===== src/rtl/period_check.sv =====
`default_nettype none
// +--------------------------------------------------------------------------+
// | Module      : period_check                                               |
// | Description : Measures the period of an asynchronous reference clock     |
// |               (clk_in) in clk cycles, declares it stable after a run of  |
// |               matching measurements, and flags loss of clk_in.           |
// | Ports       : clk           - sampling clock, rising edge               |
// |               RST           - synchronous active-high reset             |
// |               PWRDWN        - power-down, holds block idle              |
// |               clk_in        - monitored reference clock (async)         |
// |               ref_period    - accepted period in clk cycles             |
// |               period_stable - ref_period is trustworthy                 |
// |               new_meas      - 1-cycle pulse per completed measurement   |
// |               timeout       - 1-cycle pulse when clk_in is lost         |
// | Revision    : 1.0 - initial release                                      |
// +--------------------------------------------------------------------------+
module period_check #(
  parameter int unsigned STABLE_COUNT = 4,
  parameter int unsigned TOLERANCE    = 1,
  parameter int unsigned MAX_PERIOD   = 65535
) (
  input  logic        clk,
  input  logic        RST,
  input  logic        PWRDWN,
  input  logic        clk_in,
  output logic [31:0] ref_period,
  output logic        period_stable,
  output logic        new_meas,
  output logic        timeout
);

  localparam logic [31:0] c_stable_count = 32'(STABLE_COUNT);
  localparam logic [31:0] c_tolerance    = 32'(TOLERANCE);
  localparam logic [31:0] c_max_period   = 32'(MAX_PERIOD);

  typedef enum logic [1:0] {
    S_WAIT_EDGE = 2'd0,
    S_ACQUIRE   = 2'd1,
    S_STABLE    = 2'd2
  } state_t;

  state_t      r_state;
  logic        r_sync1;
  logic        r_sync2;
  logic        r_sync3;
  logic [31:0] r_cnt;
  logic [31:0] r_run;
  logic [31:0] r_cand;
  logic        r_stable;
  logic        r_new_meas;
  logic        r_timeout;

  logic        w_edge;
  logic [31:0] w_diff;
  logic        w_match;
  logic [31:0] w_run_inc;
  logic        w_cnt_max;

  // The synchroniser latency is identical for every edge, so it cancels
  // out of the edge-to-edge distance held in r_cnt.
  assign w_edge = r_sync2 & ~r_sync3;

  always_comb begin
    // Larger minus smaller keeps the difference free of unsigned wrap.
    w_diff    = (r_cnt >= r_cand) ? (r_cnt - r_cand) : (r_cand - r_cnt);
    w_match   = (w_diff <= c_tolerance);
    w_run_inc = r_run + 32'd1;
    w_cnt_max = (r_cnt == c_max_period);
  end

  always_ff @(posedge clk) begin
    if (RST) begin
      r_state    <= S_WAIT_EDGE;
      r_sync1    <= 1'b0;
      r_sync2    <= 1'b0;
      r_sync3    <= 1'b0;
      r_cnt      <= 32'd0;
      r_run      <= 32'd0;
      r_cand     <= 32'd0;
      r_stable   <= 1'b0;
      r_new_meas <= 1'b0;
      r_timeout  <= 1'b0;
    end else begin
      r_sync1    <= clk_in;
      r_sync2    <= r_sync1;
      r_sync3    <= r_sync2;
      r_new_meas <= 1'b0;
      r_timeout  <= 1'b0;

      if (PWRDWN) begin
        r_state  <= S_WAIT_EDGE;
        r_cnt    <= 32'd0;
        r_run    <= 32'd0;
        r_cand   <= 32'd0;
        r_stable <= 1'b0;
      end else begin
        r_cnt <= w_edge ? 32'd1 : (r_cnt + 32'd1);

        case (r_state)
          S_WAIT_EDGE: begin
            // First edge only opens the measurement window.
            if (w_edge) begin
              r_state <= S_ACQUIRE;
              r_run   <= 32'd0;
            end
          end

          S_ACQUIRE: begin
            if (w_edge) begin
              r_new_meas <= 1'b1;
              if ((r_run == 32'd0) || !w_match) begin
                r_cand <= r_cnt;
                r_run  <= 32'd1;
              end else begin
                r_run <= w_run_inc;
                if (w_run_inc == c_stable_count) begin
                  r_state  <= S_STABLE;
                  r_stable <= 1'b1;
                end
              end
            end else if (w_cnt_max) begin
              r_state   <= S_WAIT_EDGE;
              r_stable  <= 1'b0;
              r_cand    <= 32'd0;
              r_run     <= 32'd0;
              r_timeout <= 1'b1;
            end
          end

          S_STABLE: begin
            if (w_edge) begin
              r_new_meas <= 1'b1;
              // A mismatch restarts acquisition with this measurement as
              // the new candidate, so ref_period never drops to zero here.
              if (!w_match) begin
                r_state  <= S_ACQUIRE;
                r_stable <= 1'b0;
                r_cand   <= r_cnt;
                r_run    <= 32'd1;
              end
            end else if (w_cnt_max) begin
              r_state   <= S_WAIT_EDGE;
              r_stable  <= 1'b0;
              r_cand    <= 32'd0;
              r_run     <= 32'd0;
              r_timeout <= 1'b1;
            end
          end

          default: begin
            r_state  <= S_WAIT_EDGE;
            r_stable <= 1'b0;
            r_cand   <= 32'd0;
            r_run    <= 32'd0;
          end
        endcase
      end
    end
  end

  assign ref_period    = r_cand;
  assign period_stable = r_stable;
  assign new_meas      = r_new_meas;
  assign timeout       = r_timeout;

endmodule
`default_nettype wire


===== config.mk =====
export PLATFORM = ihp-sg13g2
export DESIGN_NAME = period_check
export DESIGN_NICKNAME = d
export VERILOG_FILES = /design/src/rtl/period_check.sv
export SDC_FILE = /design/constraint.sdc
export NUM_CORES = 1
export LEC_CHECK = 0
export BUFFER_PORTS_ARGS = -buffer_cell sg13g2_buf_2
export CORE_ASPECT_RATIO = 0.9
export CORE_MARGIN = 30
export CORE_UTILIZATION = 60
export DETAILED_ROUTE_END_ITERATION = 10
export MAX_ROUTING_LAYER = Metal4
export PLACE_DENSITY_LB_ADDON = 0.12
export SYNTH_ARGS = -nofsm -noshare
export SYNTH_HDL_FRONTEND = slang
export SYNTH_SLANG_ARGS = --single-unit

===== constraint.sdc =====
create_clock -name clk -period 3.5 [get_ports clk]
set_clock_uncertainty 0.15 [all_clocks]
set_input_delay 0.525 -clock clk [delete_from_list [all_inputs] [get_ports clk]]
set_output_delay 0.525 -clock clk [all_outputs]
set_load 0.1 [all_outputs]

* Word level (Yosys, flattened, before mapping)
Index checks and enable logic that the tools add are counted.
W data, S select, Z words.
** Storage, ports and cells
- Register bits :: 104
- Word-level logic and storage cells :: 75
- Bits of input ports :: 4
- Output and inout bits :: 35
** Cells by class
- Bitwise gates (word level) :: 4
- Add/subtract/negate cells :: 4
- Mux-type cells :: 32
- $lt $le $gt $ge :: 2
- Reductions and logical operators :: 13
- Equality and inequality tests :: 9
** Operators by type and width (count)
- $mux W32 :: 12
- $pmux W32 S3 :: 2
- $add A32 B1 Y32 const B :: 2
- $sub A32 B32 Y32 :: 2
- $eq A32 B16 Y1 const B :: 1
- $eq A32 B3 Y1 const B :: 1
- $ge A32 B32 Y1 :: 1
- $le A32 B1 Y1 const B :: 1
- $logic_not A32 Y1 :: 1
- $mux W2 :: 7
- $ne A3 B3 Y1 const B :: 4
- $mux W1 :: 9
- $reduce_and A4 Y1 :: 2
- $pmux W2 S3 :: 1
- $reduce_or A3 Y1 :: 2
- $reduce_or A2 Y1 :: 2
- $reduce_or A4 Y1 :: 1
- $not A1 Y1 :: 3
- $pmux W1 S3 :: 1
- $reduce_and A3 Y1 :: 1
- $eq A2 B1 Y1 const B :: 1
- $eq A2 B2 Y1 const B :: 1
- $logic_not A2 Y1 :: 1
- $ne A2 B2 Y1 const B :: 1
- other kinds (4) :: 4

* Logic depth before layout (Yosys ltp)
Gate-level depths: netlist (run 1).
- Word-level depth :: 8
- Mapped depth :: 23
- Depth with buffers taken out :: 14

* Worst setup path after synthesis (run 1)
OpenSTA, ideal clock, no wires.
- Kind :: flip-flop to flip-flop
- Start :: reg r_cand[3] (netlist: ref_period[3])
- End :: reg r_run[10]
- Setup time :: 0.127 ns
- Cell stages (with the launch flop) :: 22
- Data arrival time :: 3.169 ns
- Period minus slack after synthesis :: 3.447 ns
- Path buffers :: 7
- Slack :: 0.053 ns
- Data required time :: 3.223 ns
- Cells stage by stage :: dfrbpq_1 buf_8 xor2_1 nor3_2 a221oi_1 o21ai_1 buf_4 a22oi_1 and3_1 buf_4 buf_8 mux2_1 nor4_1 nand4_1 nor4_2 nand4_1 o21ai_1 buf_2 buf_16 buf_16 nand4_1 o21ai_1
** On the way
- Longest elaborated chain between the ends :: 8
- Elaborated cells between the ends (all ways) :: 12
- Those cells by class :: add/sub: 2; order compare: 2; eq/ne: 1; mux: 4; reduce/logical: 3
** RTL lines
- start: declaration :: RTL line 48 : logic [31:0] r_cand;
- start signal: assignment :: RTL line 112 : r_cand <= r_cnt;
- start signal: assignment :: RTL line 138 : r_cand <= r_cnt;
- $sub A32 B32 Y32 or $ge A32 B32 Y1 (tied branches) :: RTL line 65 : w_diff = (r_cnt >= r_cand) ? (r_cnt - r_cand) : (r_cand - r_cnt);
- $mux W32 (*) :: RTL line 65
- $le A32 B1 Y1 (*) :: RTL line 66 : w_match = (w_diff <= c_tolerance);
- $logic_not A1 Y1
- $logic_or A1 B1 Y1 :: RTL line 111 : if ((r_run == 32'd0) || !w_match) begin
- $mux W32 :: RTL line 111
- $mux W32 :: RTL line 109 : if (w_edge) begin
- $pmux W32 S3 :: RTL line 99 : case (r_state)
- end signal: assignment :: RTL line 115 : r_run <= w_run_inc;
- end: declaration :: RTL line 47 : logic [31:0] r_run;
Mark *: on every way between the ends. The rest lies on a longest branch, timed or not.
A chain may end at the register's enable or synchronous reset.

* Final worst setup path (run 1)
- Start :: reg r_cnt[2]
- End :: reg r_run[16]
** On the way
- Longest elaborated chain between the ends :: 8
- Elaborated cells between the ends (all ways) :: 15
- Those cells by class :: add/sub: 2; order compare: 2; eq/ne: 2; mux: 6; reduce/logical: 3
** RTL lines
- start: declaration :: RTL line 46 : logic [31:0] r_cnt;
- start signal: assignment :: RTL line 97 : r_cnt <= w_edge ? 32'd1 : (r_cnt + 32'd1);
- $sub A32 B32 Y32 or $ge A32 B32 Y1 (tied branches) :: RTL line 65
- $mux W32 :: RTL line 65
- $le A32 B1 Y1 :: RTL line 66
- $logic_not A1 Y1
- $logic_or A1 B1 Y1 :: RTL line 111
- $mux W32 :: RTL line 111
- $mux W32 :: RTL line 109
- $pmux W32 S3 :: RTL line 99
Several ways; a longest one is shown, not always the timed one.

==> flow_metrics.py, run 1 <==
metrics = {
    "status": {
        "status": "finished, violations left",
        "violations": "fanout limit",
    },
    "timing": {
        "hold_violations": 0,
        "finalCriticalPeriod_ns": 3.27,
        "slew_viol_final": 0,
        "finalSetupTns_ns": 0,
        "timing.fmax_mhz": 305,
        "rsz0062_at_grt": "false",
        "worstMarginPinSlew_ns": 0.422,
        "min_period_over_period_pct": 93.6,
        "setup_slack_ns": 0.225,
        "drv_fanout": 1,
        "maxSlewHeadroom_pct": 83.2,
        "setup_viol": 0,
    },
    "detailed_routing": {
        "avgViaCountPerCell": 6.41,
        "postRouteAntennaNets": 0,
        "drtIter0Drc": 623,
        "firstDrtPassIters": 9,
        "totalWireLength_um": 38700,
        "vias": 10200,
        "wl_per_cell_um": 24.3,
        "drc": 0,
    },
    "flow_run": {
        "maxCapViolCount": 0,
    },
    "logic_synthesis": {
        "yosys.area.top_type_share_pct": 27.8,
        "seq_area_frac_synth_pct": 27.8,
        "ys_ff_latch": 104,
        "yosys_warnings": 1,
        "synth_area_leaders": "dfrbpq_1 (28%), nor2_1 (6.6%), o21ai_1 (5.7%)",
        "synth_cell_type_count": 34,
        "netlist_area_um2": 18300,
        "synthFlopType": "dfrbpq_1",
        "syn_area_per_cell_um2": 13.0,
        "yosysTopAreaCell": "dfrbpq_1",
        "syn_inst": 1416,
    },
    "critical_path": {
        "startpoint_type": "flip-flop",
        "cp_slowest_cell": "dfrbpq_1",
        "crit_chain": "buf_1, nand2b_1, nand2_1, o21ai_1, buf_1, a21oi_1, nor3_1, o21ai_1, a22oi_1, xnor2_1, nand4_1, nor4_2, nand4_1, buf_2, o21ai_1, buf_8, buf_8, buf_1, nand4_1, nand3_1",
        "worstPathMaxFanout": 8,
        "critPathMaxStageDelay_ns": 0.24,
        "critical_path_arrival_ns": 3.30,
        "worst-setup-path-type": "reg2reg",
        "path_buf_inv": 6,
        "cpLargestDelayFamily": "simple AND/OR/NAND/NOR gates",
        "endpoint_kind": "flip-flop",
        "cp.required_ns": 3.53,
    },
    "global_route": {
        "antenna_found_initial": 0,
        "use_metal4_pct": 0.117,
        "grt.metal2_usage_pct": 22.5,
        "track_usage_pct": 12.6,
        "overflow": 0,
        "grt_pass1_wl_um": 60900,
        "first_global_vias": 9750,
        "grt_start_max_net_pins": 17,
        "grt_util_metal3_pct": 14.7,
        "busiest_layer": "Metal2",
    },
    "layout": {
        "area_growth_pct": 9.43,
        "nets": 1593,
        "layout_common_cells": "nor2_1 (168), buf_1 (132), o21ai_1 (116)",
        "layout_commonest_cell": "nor2_1",
        "drive_above_1_share_pct": 6.65,
        "antenna_cells": 0,
    },
    "power_and_ir_drop": {
        "power_density_nw_per_um2": 138,
        "power_leakage_nw": 698,
        "ir_worst_vdd_uv": 4180,
    },
    "floorplanning": {
        "start_util_pct": 61.4,
        "nWellTaps": 0,
        "die_y_um": 226,
        "die_area_um2": 55200,
        "die_w_um": 244,
        "rows": 43,
        "io_pins": 39,
        "core_area_um2": 29900,
    },
    "hold_path": {
        "hp-class": "reg2reg",
    },
    "clock_network": {
        "hold_buffers": 0,
        "path_clk_slew_ns": 0.03,
        "cts_root_buffer": "buf_8",
        "cts-buffers-inserted": 17,
        "cts_tree": "done",
        "clockBufferDepth": 2,
        "clk_latency_ns": 0.30,
        "cts_htree_levels": 4,
        "clkSinkCount": 104,
    },
    "place": {
        "place_congestion": 0.687,
        "portBuffers": 38,
        "dpl.hpwl_um": 30900,
        "preCtsSetupSlack_ns": 0.107,
    },
}
==> layout make-up <==
cell class,instances,area (um2)
tie cells,104,755
multi-input cells,1124,11500
flip-flops and latches,104,5110
repair buffers,193,1650
inverters,45,245
fillers,1637,9800
clock inverters,8,43.5
clock buffers,17,749
==> final timing paths <==
path | startpoint | end | slack, ns | cells past startpoint
worst max register to register | r_cnt[2] | r_run[16] | 0.23 | 20
worst max-delay path | r_cnt[2] | r_run[16] | 0.23 | 20
worst min-delay path | r_sync1 | r_sync2 | 0.11 | 1
worst min register to register | r_sync1 | r_sync2 | 0.11 | 1
==> cells by family after synthesis <==
kind of cell	Yosys count	share of synthesized area, %
AO/OA/AOI/OAI	259	14.3
XOR/XNOR	86	6.80
buffers and inverters	187	9.86
flip-flops	104	27.8
multiplexers	56	5.54
other	1	0.0396
AND/OR/NAND/NOR	723	35.7
==> repair_timing <==
item,in CTS,in global routing
resized for setup,0,25
endpoints found under the setup margin,0,62
setup buffers,0,17
==> synthesized netlist by cell type, types with 2 or more instances <==
| cell | instances |
|---|---|
| buf_4 | 10 |
| and3_1 | 8 |
| or2_1 | 16 |
| xnor2_1 | 41 |
| buf_2 | 23 |
| a221oi_1 | 31 |
| or4_1 | 6 |
| a21oi_1 | 74 |
| o21ai_1 | 116 |
| nand2b_1 | 50 |
| xor2_1 | 45 |
| nor4_1 | 26 |
| nor3_1 | 30 |
| nand3b_1 | 4 |
| a22oi_1 | 14 |
| nor4_2 | 2 |
| mux2_1 | 56 |
| dfrbpq_1 | 104 |
| nand3_1 | 68 |
| and4_1 | 16 |
| nand4_1 | 81 |
| nor2_1 | 168 |
| and2_1 | 105 |
| nor2b_1 | 67 |
| inv_1 | 45 |
| buf_16 | 8 |
| nor3_2 | 2 |
| or3_1 | 4 |
| nand2_1 | 69 |
| buf_1 | 94 |
| a21o_1 | 24 |
| buf_8 | 7 |
==> routing by layer <==
metal	wire [um]	up-vias
Metal5	0	-
Metal2	19900	4632
Metal4	1840	0
Metal3	16900	372
Metal1	-	5223
==> report_power, final <==
part / total (mW) / switching, mW / internal, mW
sequential: 1.61 / 0.00159 / 1.61
combinational: 0.101 / 0.0686 / 0.0325
clock: 1.06 / 0.363 / 0.691
==> per-stage QoR <==
stage / utilization, % / cells / hold slack (ns) / instance area [um2] / total power, mW
3_5_place_dp: 63.7 / 1553 / 0.0978 / 19000 / 1.72
4_1_cts: 66.4 / 1578 / 0.107 / 19800 / 2.78
3_3_place_gp: 63.7 / 1553 / 0.100 / 19000 / 1.72
5_1_grt: 67.2 / 1595 / 0.111 / 20100 / 2.84
2_1_floorplan: - / 1519 / 0.0932 / 19100 / 1.72
6_report: 67.2 / 1595 / 0.106 / 20100 / 2.77
==> state kept, by name (all words and copies together), names as in the netlist <==
| signal | count |
|---|---|
| r_sync3 | 1 |
| ref_period | 32 |
| new_meas | 1 |
| r_state | 2 |
| timeout | 1 |
| period_stable | 1 |
| r_sync1 | 1 |
| r_cnt | 32 |
| r_sync2 | 1 |
| r_run | 32 |
Note: power is estimated with default switching activity, not from simulation.
==> inputs of run 2 (changes only) <==
- CORE_ASPECT_RATIO: 0.9 -> 1.75
==> run 2 against run 1 <==
The flow still finishes with violations (fanout limit). Die area increased by 1.4%. Power increased by 0.50%. Worst setup slack got worse by 0.049 ns. Routed wire length is 8.4% higher. Non-clock buffer count is 10 higher. Register-to-register slack got worse by 0.05 ns. Highest routed layer unchanged.
==> flow_metrics.py, run 2 (synthesis gave the netlist of run 1 again) <==
metrics = {
    "floorplanning": {
        "die_y_um": 291,
        "core_area_um2": 30300,
        "die_w_um": 192,
        "rows": 61,
        "io_pins": 39,
        "nWellTaps": 0,
        "start_util_pct": 60.5,
        "die_area_um2": 56000,
    },
    "global_route": {
        "use_metal4_pct": 1.38,
        "grt.metal2_usage_pct": 29.1,
        "grt_pass1_wl_um": 64200,
        "track_usage_pct": 13.6,
        "first_global_vias": 9704,
        "overflow": 0,
        "busiest_layer": "Metal2",
        "antenna_found_initial": 0,
        "grt_util_metal3_pct": 11.0,
        "grt_start_max_net_pins": 17,
    },
    "power_and_ir_drop": {
        "p_total_mw": 2.78,
        "power_density_nw_per_um2": 138,
        "power_leakage_nw": 713,
        "ir_worst_vdd_uv": 3680,
    },
    "layout": {
        "seqCellArea_um2": 5110,
        "nets": 1603,
        "final_cells": 1605,
        "layout_commonest_cell": "nor2_1",
        "antenna_cells": 0,
        "nFillCells": 1697,
        "area_growth_pct": 9.80,
        "drive_above_1_share_pct": 7.35,
        "multi_input_area_um2": 11600,
        "layout_common_cells": "nor2_1 (168), buf_1 (137), o21ai_1 (116)",
    },
    "place": {
        "place_inst": 1551,
        "portBuffers": 38,
        "dpl.hpwl_um": 33600,
        "place_congestion": 0.675,
    },
    "critical_path": {
        "r2r_slack_ns": 0.18,
        "worstPathMaxFanout": 8,
        "cp.required_ns": 3.53,
        "critical_path_arrival_ns": 3.35,
        "startpoint_type": "flip-flop",
        "worst-setup-path-type": "reg2reg",
        "endpoint_kind": "flip-flop",
    },
    "clock_network": {
        "clockBufferDepth": 2,
        "cts_tree": "done",
        "cts_root_buffer": "buf_8",
        "cts_htree_levels": 4,
        "clk_latency_ns": 0.30,
        "hold_buffers": 0,
        "clkSinkCount": 104,
        "cts-buffers-inserted": 17,
        "path_clk_slew_ns": 0.03,
    },
    "timing": {
        "maxSlewHeadroom_pct": 81.5,
        "worstMarginPinSlew_ns": 0.465,
        "finalCriticalPeriod_ns": 3.32,
        "timing.fmax_mhz": 301,
        "hold_violations": 0,
        "slew_viol_final": 0,
        "setup_viol": 0,
        "drv_fanout": 1,
        "min_period_over_period_pct": 95.0,
    },
    "detailed_routing": {
        "totalWireLength_um": 41900,
        "drc": 0,
        "postRouteAntennaNets": 0,
        "drtIter0Drc": 881,
        "vias": 10800,
        "wl_per_cell_um": 26.1,
        "avgViaCountPerCell": 6.70,
        "firstDrtPassIters": 5,
    },
    "status": {
        "status": "finished, violations left",
        "violations": "fanout limit",
    },
    "hold_path": {
        "hp-class": "reg2reg",
    },
    "flow_run": {
        "maxCapViolCount": 0,
    },
}
[run 2: cell types whose count changed in the layout (fill, tap and decap cells not counted), moves of 2 or more]
| cell | delta |
|---|---|
| a21oi_2 | +3 |
| buf_8 | -4 |
| nand2b_2 | +2 |
| nand2b_1 | -2 |
| buf_2 | +8 |
| a21oi_1 | -3 |
| buf_1 | +5 |
[run 2: metrics by stage]
stage / worst slack (ns) / instance area, um2 / TNS (ns) / hold WS [ns] / utilization (%)
4_1_cts: 0.0151 / 19800 / 0 / 0.115 / 65.4
3_3_place_gp: 0.0894 / 19000 / 0 / 0.104 / 62.5
5_1_grt: -0.0175 / 20100 / -0.0508 / 0.138 / 66.4
3_5_place_dp: -0.116 / 19000 / -1.06 / 0.105 / 62.6
2_1_floorplan: 0.0531 / 19100 / 0 / 0.0932 / -
6_report: 0.177 / 20100 / 0 / 0.112 / 66.4
[run 2: per-layer routing]
| metal | wire length [um] | part of all wire [%] |
|---|---|---|
| Metal2 | 23200 | 55 |
| Metal3 | 13700 | 33 |
| Metal4 | 5030 | 12 |
| Metal5 | 0 | 0 |
[run 2: path summary, 6_finish.rpt]
kind | start | end | cells past startpoint
setup / recovery | r_cnt[20] | r_run[15] | 20
hold / removal | r_sync1 | r_sync2 | 1
setup reg to reg | r_cnt[20] | r_run[15] | 20
hold reg to reg | r_sync1 | r_sync2 | 1
[run 2: report_power, final]
part           total [mW]  switching [mW]  internal [mW]
logic               0.108          0.0728         0.0355
registers            1.61         0.00161           1.61
clock network        1.06           0.370          0.692
[run 2: critical path, cell delays in order (launching register included)]
cell,delay (ns)
dfrbpq_1,0.26
xnor2_1,0.14
and4_2,0.26
and4_1,0.21
and2_1,0.10
a22oi_1,0.12
nand3_1,0.08
buf_4,0.12
buf_8,0.09
mux2_1,0.18
o21ai_1,0.16
a221oi_1,0.14
nor4_2,0.16
nand4_1,0.20
o21ai_1,0.21
buf_8,0.13
buf_8,0.08
buf_8,0.07
buf_1,0.11
nand4_1,0.14
nand3_1,0.08
[run 2: what timing repair did]
item	4_1_cts	5_1_grt
gates resized for setup	2	35
pin swaps	5	24
setup buffers	7	22
setup endpoints to repair	27	66
[run 2: cell type report]
cell class	count	share of cell area (%)
multi-input cells	1124	57.4
flip-flops and latches	104	25.4
repair buffers	203	8.35
tie cells	104	3.75
clock buffers	17	3.72
inverters	45	1.22
clock inverters	8	0.216
